The PDK used here is ASAP7 with modified .lib files: the timing, capacitance and power values were changed, while the .lef, .gds and wire RC files are unchanged. All results below are for the modified .lib, and differ from what the original PDK gives.

$ cat config.mk
export PLATFORM = asap7
export DESIGN_NAME = usart_tx_fifo
export DESIGN_NICKNAME = d
export VERILOG_FILES = /design/src/rtl/usart_tx_fifo.sv
export SDC_FILE = /design/constraint.sdc
export NUM_CORES = 1
export LEC_CHECK = 0
export BUFFER_PORTS_ARGS = -buffer_cell BUFx2_ASAP7_75t_R
export CORE_ASPECT_RATIO = 1.75
export CORE_MARGIN = 2
export CORE_UTILIZATION = 55
export CORNER = WC
export CTS_CLUSTER_DIAMETER = 40
export DETAILED_ROUTE_END_ITERATION = 12
export GPL_TIMING_DRIVEN = 1
export HOLD_SLACK_MARGIN = 2.0
export PLACE_DENSITY_LB_ADDON = 0.25
export SYNTH_ARGS = -nofsm -noshare
export SYNTH_HDL_FRONTEND = slang
export SYNTH_SLANG_ARGS = --single-unit
export WC_NLDM_LIB_FILES = /design/modified/asap7sc7p5t_AO_RVT_SS_nldm_211120.lib /design/modified/asap7sc7p5t_INVBUF_RVT_SS_nldm_220122.lib /design/modified/asap7sc7p5t_OA_RVT_SS_nldm_211120.lib /design/modified/asap7sc7p5t_SIMPLE_RVT_SS_nldm_211120.lib /design/modified/asap7sc7p5t_SEQ_RVT_SS_nldm_220123.lib
$ cat constraint.sdc
# times in ps, capacitances in fF
create_clock -name serial_clock -period 900 [get_ports serial_clock]
set_clock_uncertainty 15 [all_clocks]
set_input_delay 270 -clock serial_clock [delete_from_list [all_inputs] [get_ports serial_clock]]
set_output_delay 270 -clock serial_clock [all_outputs]
set_load 5 [all_outputs]
$ cat src/rtl/usart_tx_fifo.sv
// -----------------------------------------------------------------------------
// usart_tx_fifo
//   Serial transmitter with a small transmit FIFO. Words pushed by the host are
//   sent back-to-back on tx_pin as: start bit, LSB-first data, optional parity,
//   then one or two stop bits. Frame format and bit period are latched when a
//   word leaves the FIFO (the bit period is also re-sampled at each bit boundary).
//
// Ports
//   serial_clock    sole clock, rising edge
//   reset_n         asynchronous active-low reset
//   clocks_per_bit  bit period minus one, in serial_clock cycles
//   parity_mode     00 none, 01 even, 10 odd, 11 none
//   two_stop_bits   1 = two stop bits, 0 = one stop bit
//   data_in         word to enqueue
//   latch_in        enqueue strobe
//   ready           FIFO can accept a word
//   done            one-cycle pulse at the end of each frame
//   busy            transmitter FSM not idle
//   fifo_count      words queued, excluding the word in flight
//   tx_pin          serial output, idles high
// -----------------------------------------------------------------------------
module usart_tx_fifo #(
   parameter int DATA_BITS     = 8,
   parameter int FIFO_DEPTH    = 4,
   parameter int DIVIDER_WIDTH = 12
) (
   input  logic                          serial_clock,
   input  logic                          reset_n,
   input  logic [DIVIDER_WIDTH-1:0]      clocks_per_bit,
   input  logic [1:0]                    parity_mode,
   input  logic                          two_stop_bits,
   input  logic [DATA_BITS-1:0]          data_in,
   input  logic                          latch_in,
   output logic                          ready,
   output logic                          done,
   output logic                          busy,
   output logic [$clog2(FIFO_DEPTH):0]   fifo_count,
   output logic                          tx_pin
);

   localparam int PW = $clog2(FIFO_DEPTH);
   localparam int CW = PW + 1;
   localparam int BW = $clog2(DATA_BITS);

   localparam logic [2:0] S_IDLE   = 3'd0;
   localparam logic [2:0] S_START  = 3'd1;
   localparam logic [2:0] S_DATA   = 3'd2;
   localparam logic [2:0] S_PARITY = 3'd3;
   localparam logic [2:0] S_STOP   = 3'd4;

   // FIFO storage and bookkeeping
   logic [DATA_BITS-1:0] mem_q [FIFO_DEPTH];
   logic [PW-1:0]        wr_ptr_q, wr_ptr_d;
   logic [PW-1:0]        rd_ptr_q, rd_ptr_d;
   logic [CW-1:0]        count_q, count_d;

   // Transmitter state
   logic [2:0]               state_q, state_d;
   logic [DIVIDER_WIDTH-1:0] baud_q, baud_d;
   logic [BW-1:0]            bit_q, bit_d;
   logic                     stop2_q, stop2_d;
   logic [DATA_BITS-1:0]     shift_q, shift_d;
   logic                     par_en_q, par_en_d;
   logic                     par_bit_q, par_bit_d;
   logic                     two_stop_q, two_stop_d;
   logic                     tx_q, tx_d;
   logic                     done_q, done_d;
   logic                     busy_q;

   logic                     push;
   logic                     pop;
   logic                     bit_end;
   logic [DATA_BITS-1:0]     head;

   // ready comes from the registered count only: a full FIFO refuses a push
   // even when a pop happens in the same cycle.
   assign ready   = (count_q < CW'(FIFO_DEPTH));
   assign push    = latch_in && ready;
   assign head    = mem_q[rd_ptr_q];
   assign bit_end = (baud_q == '0);

   always_comb begin
      state_d    = state_q;
      baud_d     = baud_q;
      bit_d      = bit_q;
      stop2_d    = stop2_q;
      shift_d    = shift_q;
      par_en_d   = par_en_q;
      par_bit_d  = par_bit_q;
      two_stop_d = two_stop_q;
      tx_d       = tx_q;
      done_d     = 1'b0;
      pop        = 1'b0;

      case (state_q)
         S_IDLE: begin
            if (count_q != '0) begin
               pop = 1'b1;
            end
         end
         S_START: begin
            if (bit_end) begin
               state_d = S_DATA;
               tx_d    = shift_q[0];
               bit_d   = '0;
               baud_d  = clocks_per_bit;
            end else begin
               baud_d = baud_q - DIVIDER_WIDTH'(1);
            end
         end
         S_DATA: begin
            if (bit_end) begin
               baud_d = clocks_per_bit;
               if (bit_q == BW'(DATA_BITS - 1)) begin
                  if (par_en_q) begin
                     state_d = S_PARITY;
                     tx_d    = par_bit_q;
                  end else begin
                     state_d = S_STOP;
                     tx_d    = 1'b1;
                     stop2_d = 1'b0;
                  end
               end else begin
                  // tx follows bit 1 of the old shift value, i.e. the new LSB
                  shift_d = {1'b0, shift_q[DATA_BITS-1:1]};
                  tx_d    = shift_q[1];
                  bit_d   = bit_q + BW'(1);
               end
            end else begin
               baud_d = baud_q - DIVIDER_WIDTH'(1);
            end
         end
         S_PARITY: begin
            if (bit_end) begin
               state_d = S_STOP;
               tx_d    = 1'b1;
               stop2_d = 1'b0;
               baud_d  = clocks_per_bit;
            end else begin
               baud_d = baud_q - DIVIDER_WIDTH'(1);
            end
         end
         S_STOP: begin
            if (bit_end) begin
               if (two_stop_q && !stop2_q) begin
                  stop2_d = 1'b1;
                  baud_d  = clocks_per_bit;
               end else begin
                  done_d = 1'b1;
                  if (count_q != '0) begin
                     // next word starts with no idle gap
                     pop = 1'b1;
                  end else begin
                     state_d = S_IDLE;
                     tx_d    = 1'b1;
                  end
               end
            end else begin
               baud_d = baud_q - DIVIDER_WIDTH'(1);
            end
         end
         default: begin
            state_d = S_IDLE;
            tx_d    = 1'b1;
         end
      endcase

      // A pop always begins a new frame and freezes its format.
      if (pop) begin
         state_d    = S_START;
         tx_d       = 1'b0;
         baud_d     = clocks_per_bit;
         shift_d    = head;
         par_en_d   = (parity_mode == 2'b01) || (parity_mode == 2'b10);
         par_bit_d  = (^head) ^ (parity_mode == 2'b10);
         two_stop_d = two_stop_bits;
      end
   end

   always_comb begin
      wr_ptr_d = wr_ptr_q;
      rd_ptr_d = rd_ptr_q;
      count_d  = count_q;
      if (push) begin
         wr_ptr_d = wr_ptr_q + PW'(1);
      end
      if (pop) begin
         rd_ptr_d = rd_ptr_q + PW'(1);
      end
      case ({push, pop})
         2'b10:   count_d = count_q + CW'(1);
         2'b01:   count_d = count_q - CW'(1);
         default: count_d = count_q;
      endcase
   end

   always_ff @(posedge serial_clock) begin
      if (push) begin
         mem_q[wr_ptr_q] <= data_in;
      end
   end

   always_ff @(posedge serial_clock or negedge reset_n) begin
      if (!reset_n) begin
         wr_ptr_q   <= '0;
         rd_ptr_q   <= '0;
         count_q    <= '0;
         state_q    <= S_IDLE;
         baud_q     <= '0;
         bit_q      <= '0;
         stop2_q    <= 1'b0;
         shift_q    <= '0;
         par_en_q   <= 1'b0;
         par_bit_q  <= 1'b0;
         two_stop_q <= 1'b0;
         tx_q       <= 1'b1;
         done_q     <= 1'b0;
         busy_q     <= 1'b0;
      end else begin
         wr_ptr_q   <= wr_ptr_d;
         rd_ptr_q   <= rd_ptr_d;
         count_q    <= count_d;
         state_q    <= state_d;
         baud_q     <= baud_d;
         bit_q      <= bit_d;
         stop2_q    <= stop2_d;
         shift_q    <= shift_d;
         par_en_q   <= par_en_d;
         par_bit_q  <= par_bit_d;
         two_stop_q <= two_stop_d;
         tx_q       <= tx_d;
         done_q     <= done_d;
         busy_q     <= (state_d != S_IDLE);
      end
   end

   assign tx_pin     = tx_q;
   assign done       = done_q;
   assign busy       = busy_q;
   assign fifo_count = count_q;

endmodule

$ cat asap7_excerpts/config.mk
# Excerpt of asap7/config.mk
# A value set with ?= is a default, which the design's own settings replace.
export DONT_USE_CELLS          = *x1p*_ASAP7* *xp*_ASAP7*
export DONT_USE_CELLS          += SDF* ICG*
export MIN_ROUTING_LAYER       ?= M2
export MIN_CLK_ROUTING_LAYER   ?= M4
export MAX_ROUTING_LAYER       ?= M7
$ cat asap7_excerpts/tech.lef
# Excerpt of asap7/lef/asap7_tech_1x_201209.lef
LAYER M1
  TYPE ROUTING ;
  DIRECTION VERTICAL ;
  PITCH 0.036 ;
  WIDTH 0.018 ;
END M1
LAYER M2
  TYPE ROUTING ;
  DIRECTION HORIZONTAL ;
  WIDTH 0.018 ;
  PITCH 0.045 0.036 ;
END M2
LAYER M3
  TYPE ROUTING ;
  DIRECTION VERTICAL ;
  PITCH 0.036 ;
  WIDTH 0.018 ;
END M3
LAYER M4
  TYPE ROUTING ;
  DIRECTION HORIZONTAL ;
  PITCH 0.048 ;
  WIDTH 0.024 ;
END M4
LAYER M5
  TYPE ROUTING ;
  DIRECTION VERTICAL ;
  PITCH 0.048 ;
  WIDTH 0.024 ;
END M5
LAYER M6
  TYPE ROUTING ;
  DIRECTION HORIZONTAL ;
  PITCH 0.064 ;
  WIDTH 0.032 ;
END M6
LAYER M7
  TYPE ROUTING ;
  DIRECTION VERTICAL ;
  PITCH 0.064 ;
  WIDTH 0.032 ;
  TYPE ROUTING ;
  DIRECTION VERTICAL ;
END M7
# Excerpt of asap7/lef/asap7sc7p5t_28_R_1x_220121a.lef
SITE asap7sc7p5t
  CLASS CORE ;
  SIZE 0.054 BY 0.270 ;
END asap7sc7p5t
$ cat asap7_excerpts/setRC.tcl
# Excerpt of asap7/setRC.tcl
# Resistance in kohm and capacitance in fF, per um of wire. Final timing uses extracted values instead.
set_layer_rc -layer M2 -resistance 4.62311E-02 -capacitance 1.84542E-01
set_layer_rc -layer M3 -resistance 3.63251E-02 -capacitance 1.53955E-01
set_layer_rc -layer M4 -resistance 2.03083E-02 -capacitance 1.89434E-01
set_layer_rc -layer M5 -resistance 1.93005E-02 -capacitance 1.71593E-01
set_layer_rc -layer M6 -resistance 1.18619E-02 -capacitance 1.76146E-01
set_layer_rc -layer M7 -resistance 1.25311E-02 -capacitance 1.47030E-01
set_wire_rc -signal -resistance 3.23151E-02 -capacitance 1.73323E-01
set_wire_rc -clock -resistance 5.13971E-02 -capacitance 1.44549E-01
$ cat asap7_excerpts/modified/cells.lib
/* Modified .lib (not the original ASAP7 values) */
/* Excerpt of the modified library that the flow read. It holds, for a selection of cell families,
   the type with the most total area after synthesis (run 1). It also covers part of the worst setup
   path after synthesis (run 1). Some of that path's arcs have their delay table, with only the
   index points near the path's slews and loads. Where several tables fit an arc's edges, the
   slowest sets its delay; tables that set no delay on this path are left out. The other tables are
   samples, cut to their first index points. All files have the units and conditions of the first.
   Everything else is left out. */
/* /design/modified/asap7sc7p5t_AO_RVT_SS_nldm_211120.lib (modified) */
library (asap7sc7p5t_AO_RVT_SS_nldm_211120) {
  delay_model : table_lookup;
  capacitive_load_unit (1,ff);
  leakage_power_unit : "1pW";
  time_unit : "1ps";
  voltage_unit : "1V";
  nom_voltage : 0.63;
  lu_table_template (delay_template_7x7_x1) {
    variable_1 : input_net_transition;
    variable_2 : total_output_net_capacitance;
  }
  power_lut_template (power_template_7x7_x1) {
    variable_1 : input_transition_time;
    variable_2 : total_output_net_capacitance;
  }
  cell (AO21x1_ASAP7_75t_R) {
    area : 0.08748;
    leakage_power () {
      value : 2616.73;
    }
    pin (Y) {
      direction : output;
      function : "(A1 * A2) + (B)";
      internal_power () {
        related_pin : "B";
        when : "(!A1 * !A2)";
        rise_power (power_template_7x7_x1) {
          index_1 ("5, 10");
          index_2 ("0.72, 1.44");
          values ( \
            "0.0602742, 0.0622515", \
            "0.0585283, 0.060582" \
          );
        }
      }
    }
    pin (A1) {
      direction : input;
      capacitance : 0.560812;
    }
    pin (A2) {
      direction : input;
      capacitance : 0.575795;
    }
    pin (B) {
      direction : input;
      capacitance : 0.576764;
    }
  }
  cell (AOI211x1_ASAP7_75t_R) {
    area : 0.17496;
    pin (Y) {
      direction : output;
      function : "(!A1 * !B * !C) + (!A2 * !B * !C)";
      timing () {
        related_pin : "A2";
        timing_sense : negative_unate;
        timing_type : combinational;
        cell_fall (delay_template_7x7_x1) {
          index_1 ("40, 80, 160");
          index_2 ("0.72, 1.44, 2.88, 5.76");
          values ( \
            "33.571, 40.4614, 53.7674, 79.9229", \
            "44.9652, 53.6681, 68.4875, 94.857", \
            "61.1462, 72.855, 92.5396, 123.986" \
          );
        }
      }
    }
    pin (A1) {
      direction : input;
      capacitance : 0.829197;
    }
    pin (A2) {
      direction : input;
      capacitance : 0.91872;
    }
    pin (B) {
      direction : input;
      capacitance : 0.893926;
    }
    pin (C) {
      direction : input;
      capacitance : 0.985806;
    }
  }
}
/* /design/modified/asap7sc7p5t_INVBUF_RVT_SS_nldm_220122.lib (modified) */
library (asap7sc7p5t_INVBUF_RVT_SS_nldm_211120) {
  lu_table_template (delay_template_7x7_x1) {
    variable_1 : input_net_transition;
    variable_2 : total_output_net_capacitance;
  }
  cell (BUFx2_ASAP7_75t_R) {
    area : 0.0729;
    leakage_power () {
      value : 1603.02;
    }
    pin (Y) {
      direction : output;
      function : "A";
    }
    pin (A) {
      direction : input;
      capacitance : 0.57741;
    }
  }
  cell (BUFx3_ASAP7_75t_R) {
    area : 0.08748;
    pin (Y) {
      direction : output;
      function : "A";
      timing () {
        related_pin : "A";
        timing_sense : positive_unate;
        timing_type : combinational;
        cell_rise (delay_template_7x7_x1) {
          index_1 ("20, 40, 80");
          index_2 ("5.76, 11.52");
          values ( \
            "37.1962, 49.7183", \
            "43.8474, 56.3606", \
            "53.7808, 66.3896" \
          );
        }
      }
    }
    pin (A) {
      direction : input;
      capacitance : 0.669986;
    }
  }
  cell (INVx1_ASAP7_75t_R) {
    area : 0.04374;
    leakage_power () {
      value : 1018.31;
    }
    pin (Y) {
      direction : output;
      function : "!A";
    }
    pin (A) {
      direction : input;
      capacitance : 0.520889;
    }
  }
  cell (INVx2_ASAP7_75t_R) {
    area : 0.05832;
    pin (Y) {
      direction : output;
      function : "!A";
      timing () {
        related_pin : "A";
        timing_sense : negative_unate;
        timing_type : combinational;
        cell_rise (delay_template_7x7_x1) {
          index_1 ("40, 80, 160");
          index_2 ("1.44, 2.88");
          values ( \
            "29.0378, 39.5852", \
            "38.3607, 52.9732", \
            "50.213, 70.1009" \
          );
        }
      }
    }
    pin (A) {
      direction : input;
      capacitance : 0.998424;
    }
  }
}
/* /design/modified/asap7sc7p5t_OA_RVT_SS_nldm_211120.lib (modified) */
library (asap7sc7p5t_OA_RVT_SS_nldm_211120) {
  lu_table_template (delay_template_7x7_x1) {
    variable_1 : input_net_transition;
    variable_2 : total_output_net_capacitance;
  }
  cell (OA211x2_ASAP7_75t_R) {
    area : 0.11664;
    leakage_power () {
      value : 2356.96;
    }
    pin (Y) {
      direction : output;
      function : "(A1 * B * C) + (A2 * B * C)";
      timing () {
        related_pin : "C";
        timing_sense : positive_unate;
        timing_type : combinational;
        when : "(A1 * A2 * B)";
        cell_fall (delay_template_7x7_x1) {
          index_1 ("10, 20");
          index_2 ("1.44, 2.88");
          values ( \
            "87.0405, 96.6515", \
            "92.1914, 101.818" \
          );
        }
      }
    }
    pin (A1) {
      direction : input;
      capacitance : 0.502295;
    }
    pin (A2) {
      direction : input;
      capacitance : 0.534357;
    }
    pin (B) {
      direction : input;
      capacitance : 0.405086;
    }
    pin (C) {
      direction : input;
      capacitance : 0.416423;
    }
  }
}
/* /design/modified/asap7sc7p5t_SIMPLE_RVT_SS_nldm_211120.lib (modified) */
library (asap7sc7p5t_SIMPLE_RVT_SS_nldm_211120) {
  lu_table_template (delay_template_7x7_x1) {
    variable_1 : input_net_transition;
    variable_2 : total_output_net_capacitance;
  }
  power_lut_template (power_template_7x7_x1) {
    variable_1 : input_transition_time;
    variable_2 : total_output_net_capacitance;
  }
  cell (AND2x2_ASAP7_75t_R) {
    area : 0.08748;
    leakage_power () {
      value : 3907.14;
    }
    pin (Y) {
      direction : output;
      function : "(A * B)";
      timing () {
        related_pin : "A";
        timing_sense : positive_unate;
        timing_type : combinational;
        cell_rise (delay_template_7x7_x1) {
          index_1 ("5, 10");
          index_2 ("1.44, 2.88");
          values ( \
            "27.765, 33.3322", \
            "29.1641, 34.7286" \
          );
        }
      }
    }
    pin (A) {
      direction : input;
      capacitance : 0.384847;
    }
    pin (B) {
      direction : input;
      capacitance : 0.421734;
    }
  }
  cell (NAND2x1_ASAP7_75t_R) {
    area : 0.08748;
    leakage_power () {
      value : 1417.66;
    }
    pin (Y) {
      direction : output;
      function : "(!A) + (!B)";
    }
    pin (A) {
      direction : input;
      capacitance : 0.850907;
    }
    pin (B) {
      direction : input;
      capacitance : 0.850488;
    }
  }
  cell (NAND3x1_ASAP7_75t_R) {
    area : 0.16038;
    pin (Y) {
      direction : output;
      function : "(!A) + (!B) + (!C)";
      timing () {
        related_pin : "A";
        timing_sense : negative_unate;
        timing_type : combinational;
        cell_rise (delay_template_7x7_x1) {
          index_1 ("10, 20, 40, 80");
          index_2 ("0.72, 1.44, 2.88");
          values ( \
            "18.2446, 24.0414, 35.2996", \
            "22.2466, 27.9229, 39.0939", \
            "29.2908, 36.0812, 47.2596", \
            "39.0357, 48.2553, 63.1041" \
          );
        }
      }
    }
    pin (A) {
      direction : input;
      capacitance : 1.10888;
    }
    pin (B) {
      direction : input;
      capacitance : 1.07742;
    }
    pin (C) {
      direction : input;
      capacitance : 1.02974;
    }
  }
  cell (NOR2x1_ASAP7_75t_R) {
    area : 0.08748;
    leakage_power () {
      value : 2312.83;
    }
    pin (Y) {
      direction : output;
      function : "(!A * !B)";
      timing () {
        related_pin : "A";
        timing_sense : negative_unate;
        timing_type : combinational;
        cell_rise (delay_template_7x7_x1) {
          index_1 ("5, 10");
          index_2 ("0.72, 1.44");
          values ( \
            "25.5188, 34.0285", \
            "28.5055, 37.0784" \
          );
        }
      }
      internal_power () {
        related_pin : "B";
        rise_power (power_template_7x7_x1) {
          index_1 ("5, 10, 20");
          index_2 ("0.72, 1.44");
          values ( \
            "0.0931128, 0.0944679", \
            "0.0906162, 0.0922418", \
            "0.0886023, 0.0899246" \
          );
        }
      }
    }
    pin (A) {
      direction : input;
      capacitance : 0.996617;
    }
    pin (B) {
      direction : input;
      capacitance : 1.01299;
    }
  }
  cell (OR3x1_ASAP7_75t_R) {
    area : 0.08748;
    leakage_power () {
      value : 2030.94;
    }
    pin (Y) {
      direction : output;
      function : "(A) + (B) + (C)";
      timing () {
        related_pin : "A";
        timing_sense : positive_unate;
        timing_type : combinational;
        cell_fall (delay_template_7x7_x1) {
          index_1 ("20, 40, 80");
          index_2 ("1.44, 2.88");
          values ( \
            "55.5769, 65.8601", \
            "61.8577, 72.1468", \
            "73.1206, 83.6427" \
          );
        }
      }
    }
    pin (A) {
      direction : input;
      capacitance : 0.510736;
    }
    pin (B) {
      direction : input;
      capacitance : 0.47514;
    }
    pin (C) {
      direction : input;
      capacitance : 0.475624;
    }
  }
  cell (TIEHIx1_ASAP7_75t_R) {
    area : 0.04374;
    leakage_power () {
      value : 1.72664;
    }
    pin (H) {
      direction : output;
      function : "1";
    }
  }
  cell (XNOR2x2_ASAP7_75t_R) {
    area : 0.16038;
    leakage_power () {
      value : 4198.35;
    }
    pin (Y) {
      direction : output;
      function : "(A * B) + (!A * !B)";
      timing () {
        related_pin : "A";
        timing_sense : positive_unate;
        timing_type : combinational;
        when : "B";
        cell_rise (delay_template_7x7_x1) {
          index_1 ("5, 10, 20");
          index_2 ("1.44, 2.88, 5.76");
          values ( \
            "30.6146, 36.2645, 46.0266", \
            "31.8851, 37.5371, 47.3001", \
            "34.3892, 40.0308, 49.7969" \
          );
        }
      }
    }
    pin (A) {
      direction : input;
      capacitance : 1.16383;
    }
    pin (B) {
      direction : input;
      capacitance : 1.10784;
    }
  }
}
/* /design/modified/asap7sc7p5t_SEQ_RVT_SS_nldm_220123.lib (modified) */
library (asap7sc7p5t_SEQ_RVT_SS_nldm_220123) {
  lu_table_template (delay_template_7x7) {
    variable_1 : input_net_transition;
    variable_2 : total_output_net_capacitance;
  }
  power_lut_template (passive_power_template_7x1) {
    variable_1 : input_transition_time;
  }
  cell (DFFASRHQNx1_ASAP7_75t_R) {
    area : 0.37908;
    leakage_power () {
      value : 6006.59;
    }
    pin (QN) {
      direction : output;
      function : "IQN";
      timing () {
        related_pin : "CLK";
        timing_sense : non_unate;
        timing_type : rising_edge;
        cell_fall (delay_template_7x7) {
          index_1 ("5, 10, 20");
          index_2 ("1.44, 2.88, 5.76");
          values ( \
            "118.402, 137.14, 164.266", \
            "120.848, 139.59, 166.698", \
            "125.703, 144.452, 171.571" \
          );
        }
      }
    }
    pin (CLK) {
      direction : input;
      capacitance : 0.403603;
      internal_power () {
        when : "(!D * !RESETN * !SETN * !QN)";
        rise_power (passive_power_template_7x1) {
          index_1 ("5, 10, 20");
          values ( \
            "0.15071, 0.149594, 0.147826" \
          );
        }
      }
    }
    pin (D) {
      direction : input;
      capacitance : 0.490864;
    }
    pin (RESETN) {
      direction : input;
      capacitance : 0.654743;
    }
    pin (SETN) {
      direction : input;
      capacitance : 0.954561;
    }
    ff (IQN,IQNN) {
      clear : "!SETN";
      clocked_on : "CLK";
      next_state : "!D";
      preset : "!RESETN";
    }
  }
}
(results with the modified .lib)
# Use of the excerpt's cells after synthesis (run 1)
# synth_cell_usage
cell_type	n	area_um2
DFFASRHQNx1	40	15.163
AO21x1	60	5.249
NOR2x1	40	3.499
NAND2x1	24	2.100
AND2x2	23	2.012
INVx1	39	1.706
OA211x2	14	1.633
XNOR2x2	9	1.443
OR3x1	16	1.400
BUFx2	15	1.094
AOI211x1	6	1.050
BUFx3	6	0.525
NAND3x1	3	0.481
INVx2	3	0.175
TIEHIx1	1	0.044
other types (19)	127	21.039
all cells	426	58.612

# Cell delays on the worst setup path before layout (run 1)
# Ideal clock, no wire load.
# synth_launch
kind	register to register
launch_clock_arrival_ps	0.0
# synth_path_arcs
cell_type	arc	edges	input_transition_ps	load_fF	arc_delay_ps	out_arrival_ps
DFFASRHQNx1	CLK to QN	rise to fall	0.0	4.97	154.4	154.4
INVx2	A to Y	fall to rise	105.1	2.49	53.9	208.4
BUFx3	A to Y	rise to rise	67.3	9.09	57.9	266.3
AOI211x1	A2 to Y	rise to fall	49.3	1.97	48.5	314.8
AO211x2	B to Y	fall to fall	63.3	1.33	49.0	363.8
OA211x2	C to Y	fall to fall	18.1	1.64	92.6	456.4
OR3x1	A to Y	fall to fall	39.1	1.66	63.1	519.5
NAND3x1	A to Y	fall to rise	32.5	1.03	29.4	548.9
AO31x2	A3 to Y	rise to rise	40.5	0.49	35.2	584.1
# synth_path_end
arrival_ps	584.1
t_required_ps	838.9
setup_slack_ps	254.8

(results with the modified .lib)
==> results of run 1 <==
[registers in the layout, indices dropped and copies added, names as in the netlist]
name	cells
baud_q	12
mem_q	32
par_en_q	1
two_stop_q	1
rd_ptr_q	2
done	1
wr_ptr_q	2
par_bit_q	1
tx_pin	1
state_q	3
bit_q	3
fifo_count	3
busy	1
stop2_q	1
shift_q	8
[stage by stage]
stage | power, W | hold slack [ps] | utilization | worst slack, ps
after global placement | 0.0002259 | 108.5 | 0.6264 | 172.1
after CTS | 0.0002689 | 109.6 | 0.6444 | 151.5
after floorplan | 0.0002125 | 100.3 | - | 254.8
after global routing | 0.0002800 | 112.1 | 0.6444 | 118.8
after detailed placement | 0.0002283 | 109.9 | 0.6264 | 158.4
final | 0.0002683 | 110.4 | 0.6444 | 142.1
[layer usage]
metal / global-route usage / vias to the layer above
M1: - / 1548
M2: 0.1137 / 2146
M3: 0.1480 / 173
M4: 0.01607 / 31
M5: 0.02166 / 0
M6: 0 / 0
M7: 0 / -
[worst max-delay path, cell delays in order (launching register included)]
cell and delay [ps]:
DFFASRHQNx1 153, AND5x2 79, AND4x1 88, AO21x1 56
AO21x1 94, INVx4 100, OA21x2 81, OAI22x1 35
[cells in the final DEF (no fill, tap or decap), drive strengths merged, types with 3 or more instances in the layout]
master / count
AO21: 60
BUF: 50
INV: 46
NOR2: 40
DFFASRHQN: 40
TIEHI: 40
DFFHQN: 32
NAND2: 24
AND2: 23
AND3: 17
OR3: 16
OA21: 14
OA211: 14
OAI21: 13
XNOR2: 9
AO211: 8
AND4: 7
AOI22: 7
AOI21: 6
AOI211: 6
OR2: 5
AO32: 5
NAND3: 3
OAI22: 3
[path summary, 6_finish.rpt]
check,startpoint,end,slack (ps),cells after the start
max,baud_q[0],baud_q[8],142,7
min,baud_q[4],baud_q[4],110,1
max reg2reg,baud_q[0],baud_q[8],142,7
min in group asynchronous,reset_n,baud_q[8],164,1
min reg2reg,baud_q[4],baud_q[4],110,1
max in group asynchronous,reset_n,tx_pin,520,2
[power by group]
part           total (W)  leakage, nW  internal [W]  switching (W)
Sequential      0.000110          305     0.0000828      0.0000268
Clock          0.0000410         28.0     0.0000170      0.0000239
Combinational   0.000118          631     0.0000565      0.0000604
[layout make-up]
class	count	area, µm²	area share
timing repair buffer	37	2.697	0.04097
inverter	43	1.968	0.02990
sequential	72	24.49	0.3721
tap	98	2.858	0.04341
multi-input combinational	287	30.22	0.4591
clock inverter	3	0.1604	0.002436
clock buffer	13	1.677	0.02547
tie	40	1.750	0.02658
[logic make-up (layout without fill, tap and decap cells)]
family / Yosys count / after routing / share of synthesized area
compound gates: 137 / 137 / 0.2682
xor+xnor: 11 / 11 / 0.03010
buf+inv: 66 / 96 / 0.06567
flops: 72 / 72 / 0.4179
other cells: 1 / 40 / 0.0007463
simple gates: 139 / 139 / 0.2174
==> metrics.yaml, run 1 <==
timing.final.crit_share: 0.8421
die_x_um: 11.80
slew_viol_final: 0
syn_to_final_growth_pct: 12.31
ant_nets: 0
maxCapViolations: 0
cp_data_required_time_ps: 924
grt_usage: 0.06245
finalSetupTns_ps: 0
cts_resized: 0
dr_wl_m4_um: 59
fillCellCount: 577
max_freq_ghz: 1.319
yosysMostFrequentCell: "AO21x1"
clock_latency_ps: 91
fin_nets: 516
hold_violations: 0
wl_m2_um: 351
arrival_ps: 782
worst-path-max-fanout: 15
drt_first_pass_iters: 3
powerDensity_nw_per_um2: 4076
ys_warn_count: 1
postLayoutCellArea_um2: 65.83
syn_area_per_cell_um2: 0.1376
syn_area_um2: 58.61
endpoint_kind: "flip-flop"
cts_hold_buf: 0
rows: 49
grt_max_degree: 26
place_inst: 577
cts_max_path_buffers: 2
status: "complete, no violations"
min-delay-path-class: "reg2reg"
min_period_ps: 757.9
synthArstFlopShare: 0.5556
first_global_vias: 3712
place.gp.congestion: 0.5743
clockRootBuffer: "BUFx4"
synth_flop_cell: "DFFASRHQNx1"
cts_tree: "built"
yosys-top-cells-count: "AO21x1 (60), DFFASRHQNx1 (40), NOR2x1 (40), INVx1 (39), DFFHQNx1 (32)"
synthDistinctLibCells: 34
seq_area_frac_synth: 0.4179
wl_per_cell_um: 1.749
rsz0062_at_grt: "no"
io_pins: 33
wl_m3_um: 592
drive_gt1_frac: 0.2667
grt_first_pass_wirelength_um: 1692
start_util: 0.5737
relSlewSlack: 0.2365
dp.final_hpwl_um: 789.7
synth-seq-cells: 72
cts.sinks: 72
placed_cell_area_um2: 63.99
overflow: 0
postCtsSetupRepairBufs: 0
netlist_instances: 426
port_buffers: 32
drt_iter0_markers: 100
clkTransAtPathRegs_ps: 32
top_layer_used: "M5"
die_area_um2: 208.4
cts_buffers: 9
peakVddDrop_mv: 1.071
core_um2: 102.2
leakagePower_nw: 964.7
yosys.area.top_type: "DFFASRHQNx1"
viasPerCell: 6.573
synth_area_leaders: "DFFASRHQNx1 (26%), DFFHQNx1 (16%), AO21x1 (9.0%)"
htreeDepth: 3
synth_top_area_frac: 0.2587
cp-start-kind: "flip-flop"
vias: 3898
tightest_slew_ps: 244.3
diodes: 0
finalSetupViolations: 0
wl_um: 1037
critical_path_class: "reg2reg"
layout.cells.non_filler: 593
remaining_drc_errors: 0
die_height_um: 17.66
(Power assumes the default switching activity.)
==> inputs of run 2 (changes only) <==
Clock period 900 ps to 710 ps, I/O delays scaled along.
(results with the modified .lib)
==> run 2 against run 1 <==
Effect of this change:
- wire length is 4.6% higher
- setup slack worse by 120 ps
- largest cell class unchanged
- count of clock-buffer cells in the layout is 1 higher
- non-clock buffer count is 14 higher
- clock power is 29% higher
==> metrics.yaml, run 2 (synthesized netlist as in run 1, its figures left out) <==
status: "complete, no violations"
hold_violations: 0  # unchanged
overflow: 0  # unchanged
io_pins: 33  # unchanged
crit_buf_inv: 2  # +1
top_register: "mem_q"
dp.final_hpwl_um: 837  # +6.0%
worst-path-max-fanout: 9  # -6
leakagePower_nw: 987.2  # +2.3%
min-delay-path-class: "reg2reg"
drt_iter0_markers: 121  # +21%
max_freq_ghz: 1.451  # +9.9%
min_period_ps: 689.4  # -68.47 ps
dr_wl_m4_um: 66  # +12%
reg.largest.list: "mem_q (32), baud_q (12), shift_q (8)"
hold_path_end: "baud_q[4]"
tightest_slew_ps: 240.8  # -3.539 ps
final_common_cell: "AO21x1"
powerDensity_nw_per_um2: 5152  # +26%
viasPerCell: 6.516  # -0.88%
reg2reg_depth: 8  # +1
wl_per_cell_um: 1.787  # +2.2%
cts_buffers: 9  # unchanged
ff_latch_area_um2: 24.49  # unchanged
start_util: 0.5737  # unchanged
min_from: "baud_q[4]"
first_global_vias: 3837  # +3.4%
core_um2: 102.2  # unchanged
place.gp.congestion: 0.5535  # -3.6%
rows: 49  # unchanged
port_buffers: 32  # unchanged
peakVddDrop_mv: 1.161  # +8.4%
die_x_um: 11.80  # unchanged
worstHoldPathCells: 1  # unchanged
ant_nets: 0  # unchanged
critPathSlowestCell: "DFFASRHQNx1"
postLayoutCellArea_um2: 66.98  # +1.7%
slew_viol_final: 0  # unchanged
clock_latency_ps: 91  # about the same
clockRootBuffer: "BUFx4"
grt_max_degree: 29  # +12%
finalSetupTns_ps: 0  # unchanged
critical_path_class: "reg2reg"
grt_usage: 0.06455  # +0.002106
finalSetupViolations: 0  # unchanged
timing.final.crit_share: 0.9710  # +0.1289
largest_reg_flops: 32  # unchanged
path_common_cell: "AO211x2"
wl_m2_um: 344  # -2.0%
syn_to_final_growth_pct: 14.28
cp_cell_sequence: "INVx3, BUFx2, AO211x2, AO211x2, OA211x2, OR3x1, NAND3x1, AO31x2"
regToRegSetupSlack_ps: 21  # -122 ps
r2r-end: "par_bit_q"
worstReg2RegStart: "rd_ptr_q[1]"
arrival_ps: 729  # -53 ps
cp-start-kind: "flip-flop"
endpoint_kind: "flip-flop"
grt_first_pass_wirelength_um: 1746  # +3.2%
cp_top_family: "compound AO/OA/AOI/OAI gates"
postCtsSetupRepairBufs: 0  # unchanged
clkTransAtPathRegs_ps: 33  # about the same
relSlewSlack: 0.2475  # +0.01106
fin_nets: 530  # +2.7%
cts.sinks: 72  # unchanged
drt_first_pass_iters: 4  # +1
rsz0062_at_grt: "no"
placed_cell_area_um2: 65.09  # +1.7%
die_height_um: 17.66  # unchanged
wl_m3_um: 631  # +6.6%
drive_gt1_frac: 0.2868  # +0.02017
remaining_drc_errors: 0  # unchanged
cp_data_required_time_ps: 750  # -175 ps
fin_hold_ws_ps: 111.8  # +1.367 ps
die_area_um2: 208.4  # unchanged
wl_um: 1085  # +4.6%
multi_input_area_um2: 30.22  # unchanged
fillCellCount: 567  # -1.7%
htreeDepth: 3  # unchanged
diodes: 0  # unchanged
vias: 3955  # +1.5%
crit_path_max_incr_delay_ps: 178  # +26 ps
cts_max_path_buffers: 2  # unchanged
mostFrequentLayoutCells: "AO21x1 (60), BUFx2 (50), INVx1 (41)"
cts_tree: "built"
maxCapViolations: 0  # unchanged
==> run 2: cell types whose count changed in the layout (fill, tap and decap cells not counted) <==
cell,before,now
BUFx8,2,1
BUFx2,37,50
INVx2,3,2
BUFx6f,0,3
==> run 2: layer usage <==
layer	global-route usage	part of all wire	up-vias
M1	-	-	1576
M2	0.1139	0.32	2166
M3	0.1548	0.58	182
M4	0.01742	0.061	31
M5	0.02303	0.039	0
M6	0	0	0
M7	0	0	-
==> run 2: where the power goes <==
| part | switching, W | total (W) | internal [W] |
|---|---|---|---|
| Combinational | 0.0000804 | 0.000155 | 0.0000736 |
| Clock | 0.0000303 | 0.0000529 | 0.0000225 |
| Sequential | 0.0000323 | 0.000138 | 0.000105 |
==> run 2: area by class of cell <==
cell class                      instances  share of cell area
Timing Repair Buffer                   51             0.05660
Tap cell                               98             0.04266
Multi-Input combinational cell        287              0.4512
Sequential cell                        72              0.3657
Clock inverter                          2            0.001306
Inverter                               43             0.02960
Tie cell                               40             0.02612
Clock buffer                           14             0.02677
==> run 2: worst register-to-register path, delay by kind of cell, from the launching register on <==
family | cells | stage delay [ps]
AO/OA/AOI/OAI | 4 | 214
buffers and inverters | 2 | 149
flip-flops | 1 | 178
AND/OR/NAND/NOR | 2 | 97
==> run 2: worst max-delay path by stage <==
stage / cells after the start / end / startpoint / slack, ps
floorplan: 8 / par_bit_q / rd_ptr_q[1] / 65
global placement: 8 / par_bit_q / rd_ptr_q[1] / 25
detailed placement: 8 / par_bit_q / rd_ptr_q[1] / 13
CTS: 8 / par_bit_q / rd_ptr_q[1] / 7
global route: 8 / par_bit_q / rd_ptr_q[1] / 1
finish: 8 / par_bit_q / rd_ptr_q[1] / 21
==> run 2: timing repair <==
action	CTS	global route
hold buffers	0	0
gates resized for setup	0	1
endpoints found under the setup margin	0	1
==> run 2: through the flow <==
stage                     instances  setup WS (ps)  utilization   power, W
after floorplan                 465          64.81            -  0.0002691
after global placement          591          24.99       0.6371  0.0002894
after detailed placement        591          13.21       0.6371  0.0002933
after CTS                       607          7.411       0.6555  0.0003456
after global routing            607          1.252       0.6556  0.0003588
final                           607          20.60       0.6556  0.0003451
==> inputs of run 3 (changes only) <==
Settings changed: PLACE_DENSITY set to 0.76, PLACE_DENSITY_LB_ADDON 0.25 to unset.
(results with the modified .lib)
==> run 3 against run 2 <==
Effect of this change:
- sequential power barely moved
- largest power group unchanged
- register-to-register slack improved by 19 ps
- power fell by 1.0%
- critical path depth rose by 1
- largest cell class unchanged
==> metrics.yaml, run 3 (synthesized netlist as in run 1, its figures left out) <==
diodes: 0  # unchanged
dr_wl_m4_um: 63  # -4.5%
r2r-end: "par_bit_q"
fin_util: 0.6535  # -0.002141
top_layer_used: "M5"
drt_iter0_markers: 159  # +31%
cts_max_path_buffers: 2  # unchanged
timing.final.crit_share: 0.9449  # -0.02607
maxCapViolations: 0  # unchanged
overflow: 0  # unchanged
wl_m3_um: 621  # -1.6%
fin_hold_ws_ps: 112.1  # +0.3120 ps
postCtsSetupRepairBufs: 0  # unchanged
peakVddDrop_mv: 1.491  # +28%
core_um2: 102.2  # unchanged
cp-start-kind: "flip-flop"
leakagePower_nw: 985.4  # -0.18%
remaining_drc_errors: 0  # unchanged
wl_um: 1077  # -0.74%
clock_latency_ps: 93  # +2 ps
htreeDepth: 3  # unchanged
critPathLaunch: "rd_ptr_q[1]"
drive_gt1_frac: 0.2908  # +0.003929
p_int_w: 0.0001953  # -2.8%
grt_usage: 0.06445  # -0.00009959
relSlewSlack: 0.2617  # +0.01419
arrival_ps: 714  # -15 ps
endpoint: "par_bit_q"
hold_violations: 0  # unchanged
worst-path-max-fanout: 26  # +17
clkTransAtPathRegs_ps: 34  # about the same
syn_to_final_growth_pct: 13.90
wl_m2_um: 349  # +1.5%
cts.sinks: 72  # unchanged
crit_path_max_incr_delay_ps: 130  # -48 ps
critPathSlowestCell: "DFFASRHQNx1"
cp_cell_sequence: "BUFx6f, INVx2, BUFx2, AOI211x1, AO211x2, OA211x2, OR3x1, NAND3x1, AO31x2"
min-delay-path-class: "in2async"
min_period_ps: 670.9  # -18.51 ps
finalPower_w: 0.0003415  # -1.0%
wl_per_cell_um: 1.774  # -0.74%
rsz0062_at_grt: "no"
io_pins: 33  # unchanged
mostFrequentLayoutCells: "AO21x1 (60), BUFx2 (49), NOR2x1 (40), DFFASRHQNx1 (40), TIEHIx1 (40)"
ant_nets: 0  # unchanged
regToRegSetupSlack_ps: 39  # +19 ps
first_global_vias: 3785  # -1.4%
swShare: 0.4252  # +0.01054
ff_latch_area_um2: 24.49  # unchanged
powerDensity_nw_per_um2: 5115  # -0.72%
max_freq_ghz: 1.491  # +2.8%
vias: 3946  # -0.23%
tightest_slew_ps: 236.3  # -4.540 ps
critical_path_class: "reg2reg"
cts_tree: "built"
start_util: 0.5737  # unchanged
grt_first_pass_wirelength_um: 1747  # about the same
power_frac_seq: 0.400  # about the same
clockPowerShare: 0.143  # -0.010
fillCellCount: 571  # +0.71%
clockRootBuffer: "BUFx4"
worstReg2RegStart: "rd_ptr_q[1]"
final_common_cell: "AO21x1"
cts_resized: 0  # unchanged
place.gp.congestion: 0.5887  # +6.4%
power_frac_comb: 0.458  # +0.010
die_height_um: 17.66  # unchanged
status: "complete, no violations"
cts_hold_buf: 0  # unchanged
largest_reg_flops: 32  # unchanged
power_switching_w: 0.0001452  # +1.5%
grt_max_degree: 29  # unchanged
top_register: "mem_q"
die_area_um2: 208.4  # unchanged
finalSetupTns_ps: 0  # unchanged
viasPerCell: 6.501  # -0.23%
slew_viol_final: 0  # unchanged
cts_buffers: 9  # unchanged
die_x_um: 11.80  # unchanged
endpoint_kind: "flip-flop"
port_buffers: 32  # unchanged
drt_first_pass_iters: 4  # unchanged
cp_data_required_time_ps: 753  # +3 ps
multi_input_area_um2: 30.22  # unchanged
dp.final_hpwl_um: 838.1  # +0.13%
finalSetupViolations: 0  # unchanged
rows: 49  # unchanged
reg.largest.list: "mem_q (32), baud_q (12), shift_q (8)"
fin_nets: 530  # unchanged
reg2reg_depth: 9  # +1
run 3: changes by cell type in the layout (fill, tap and decap cells not counted), sizes merged:
cell	previous run	this run
INV	45	47
BUF	65	63
run 3: power groups by stage:
stage          registers (W)  logic [W]  clock network (W)
2_1_floorplan       0.000137   0.000132                  0
3_3_place_gp        0.000138   0.000152                  0
3_5_place_dp        0.000139   0.000155                  0
4_1_cts             0.000137   0.000156          0.0000492
5_1_grt             0.000139   0.000165          0.0000521
6_report            0.000137   0.000156          0.0000487
run 3: worst min-delay path by stage:
stage / start / end / slack (ps) / cells after the start
2_1_floorplan: baud_q[4] / baud_q[4] / 100 / 1
3_3_place_gp: baud_q[4] / baud_q[4] / 108 / 1
3_5_place_dp: baud_q[4] / baud_q[4] / 113 / 1
4_1_cts: baud_q[4] / baud_q[4] / 113 / 1
5_1_grt: reset_n / busy / 113 / 1
6_report: reset_n / busy / 112 / 1
run 3: metal layers:
metal  up-vias  global-route usage
M7           -                   0
M6           0                   0
M5           0             0.02479
M4          36             0.01568
M3         185              0.1533
M2        2149              0.1150
M1        1576                   -
run 3: worst max-delay path: cells and delay by family (launching register included):
family                 cells  cell delay [ps]
flip-flops                 1              130
buffers and inverters      3              174
AND/OR/NAND/NOR            2               96
AO/OA/AOI/OAI              4              217
run 3: cell type report:
type | count | area share
tie | 40 | 0.02621
clock inverter | 4 | 0.004586
sequential | 72 | 0.3669
multi-input combinational | 287 | 0.4527
inverter | 43 | 0.02948
clock buffer | 12 | 0.01944
timing repair buffer | 51 | 0.05787
tap | 98 | 0.04280
run 3: stage by stage:
stage                     worst slack [ps]  instances  instance area [µm²]
final                                39.11        607                66.76
after detailed placement             45.08        591                65.16
after global routing                 21.51        607                66.76
after CTS                            42.78        607                66.76
after global placement               57.14        591                65.16
after floorplan                      64.81        465                60.32
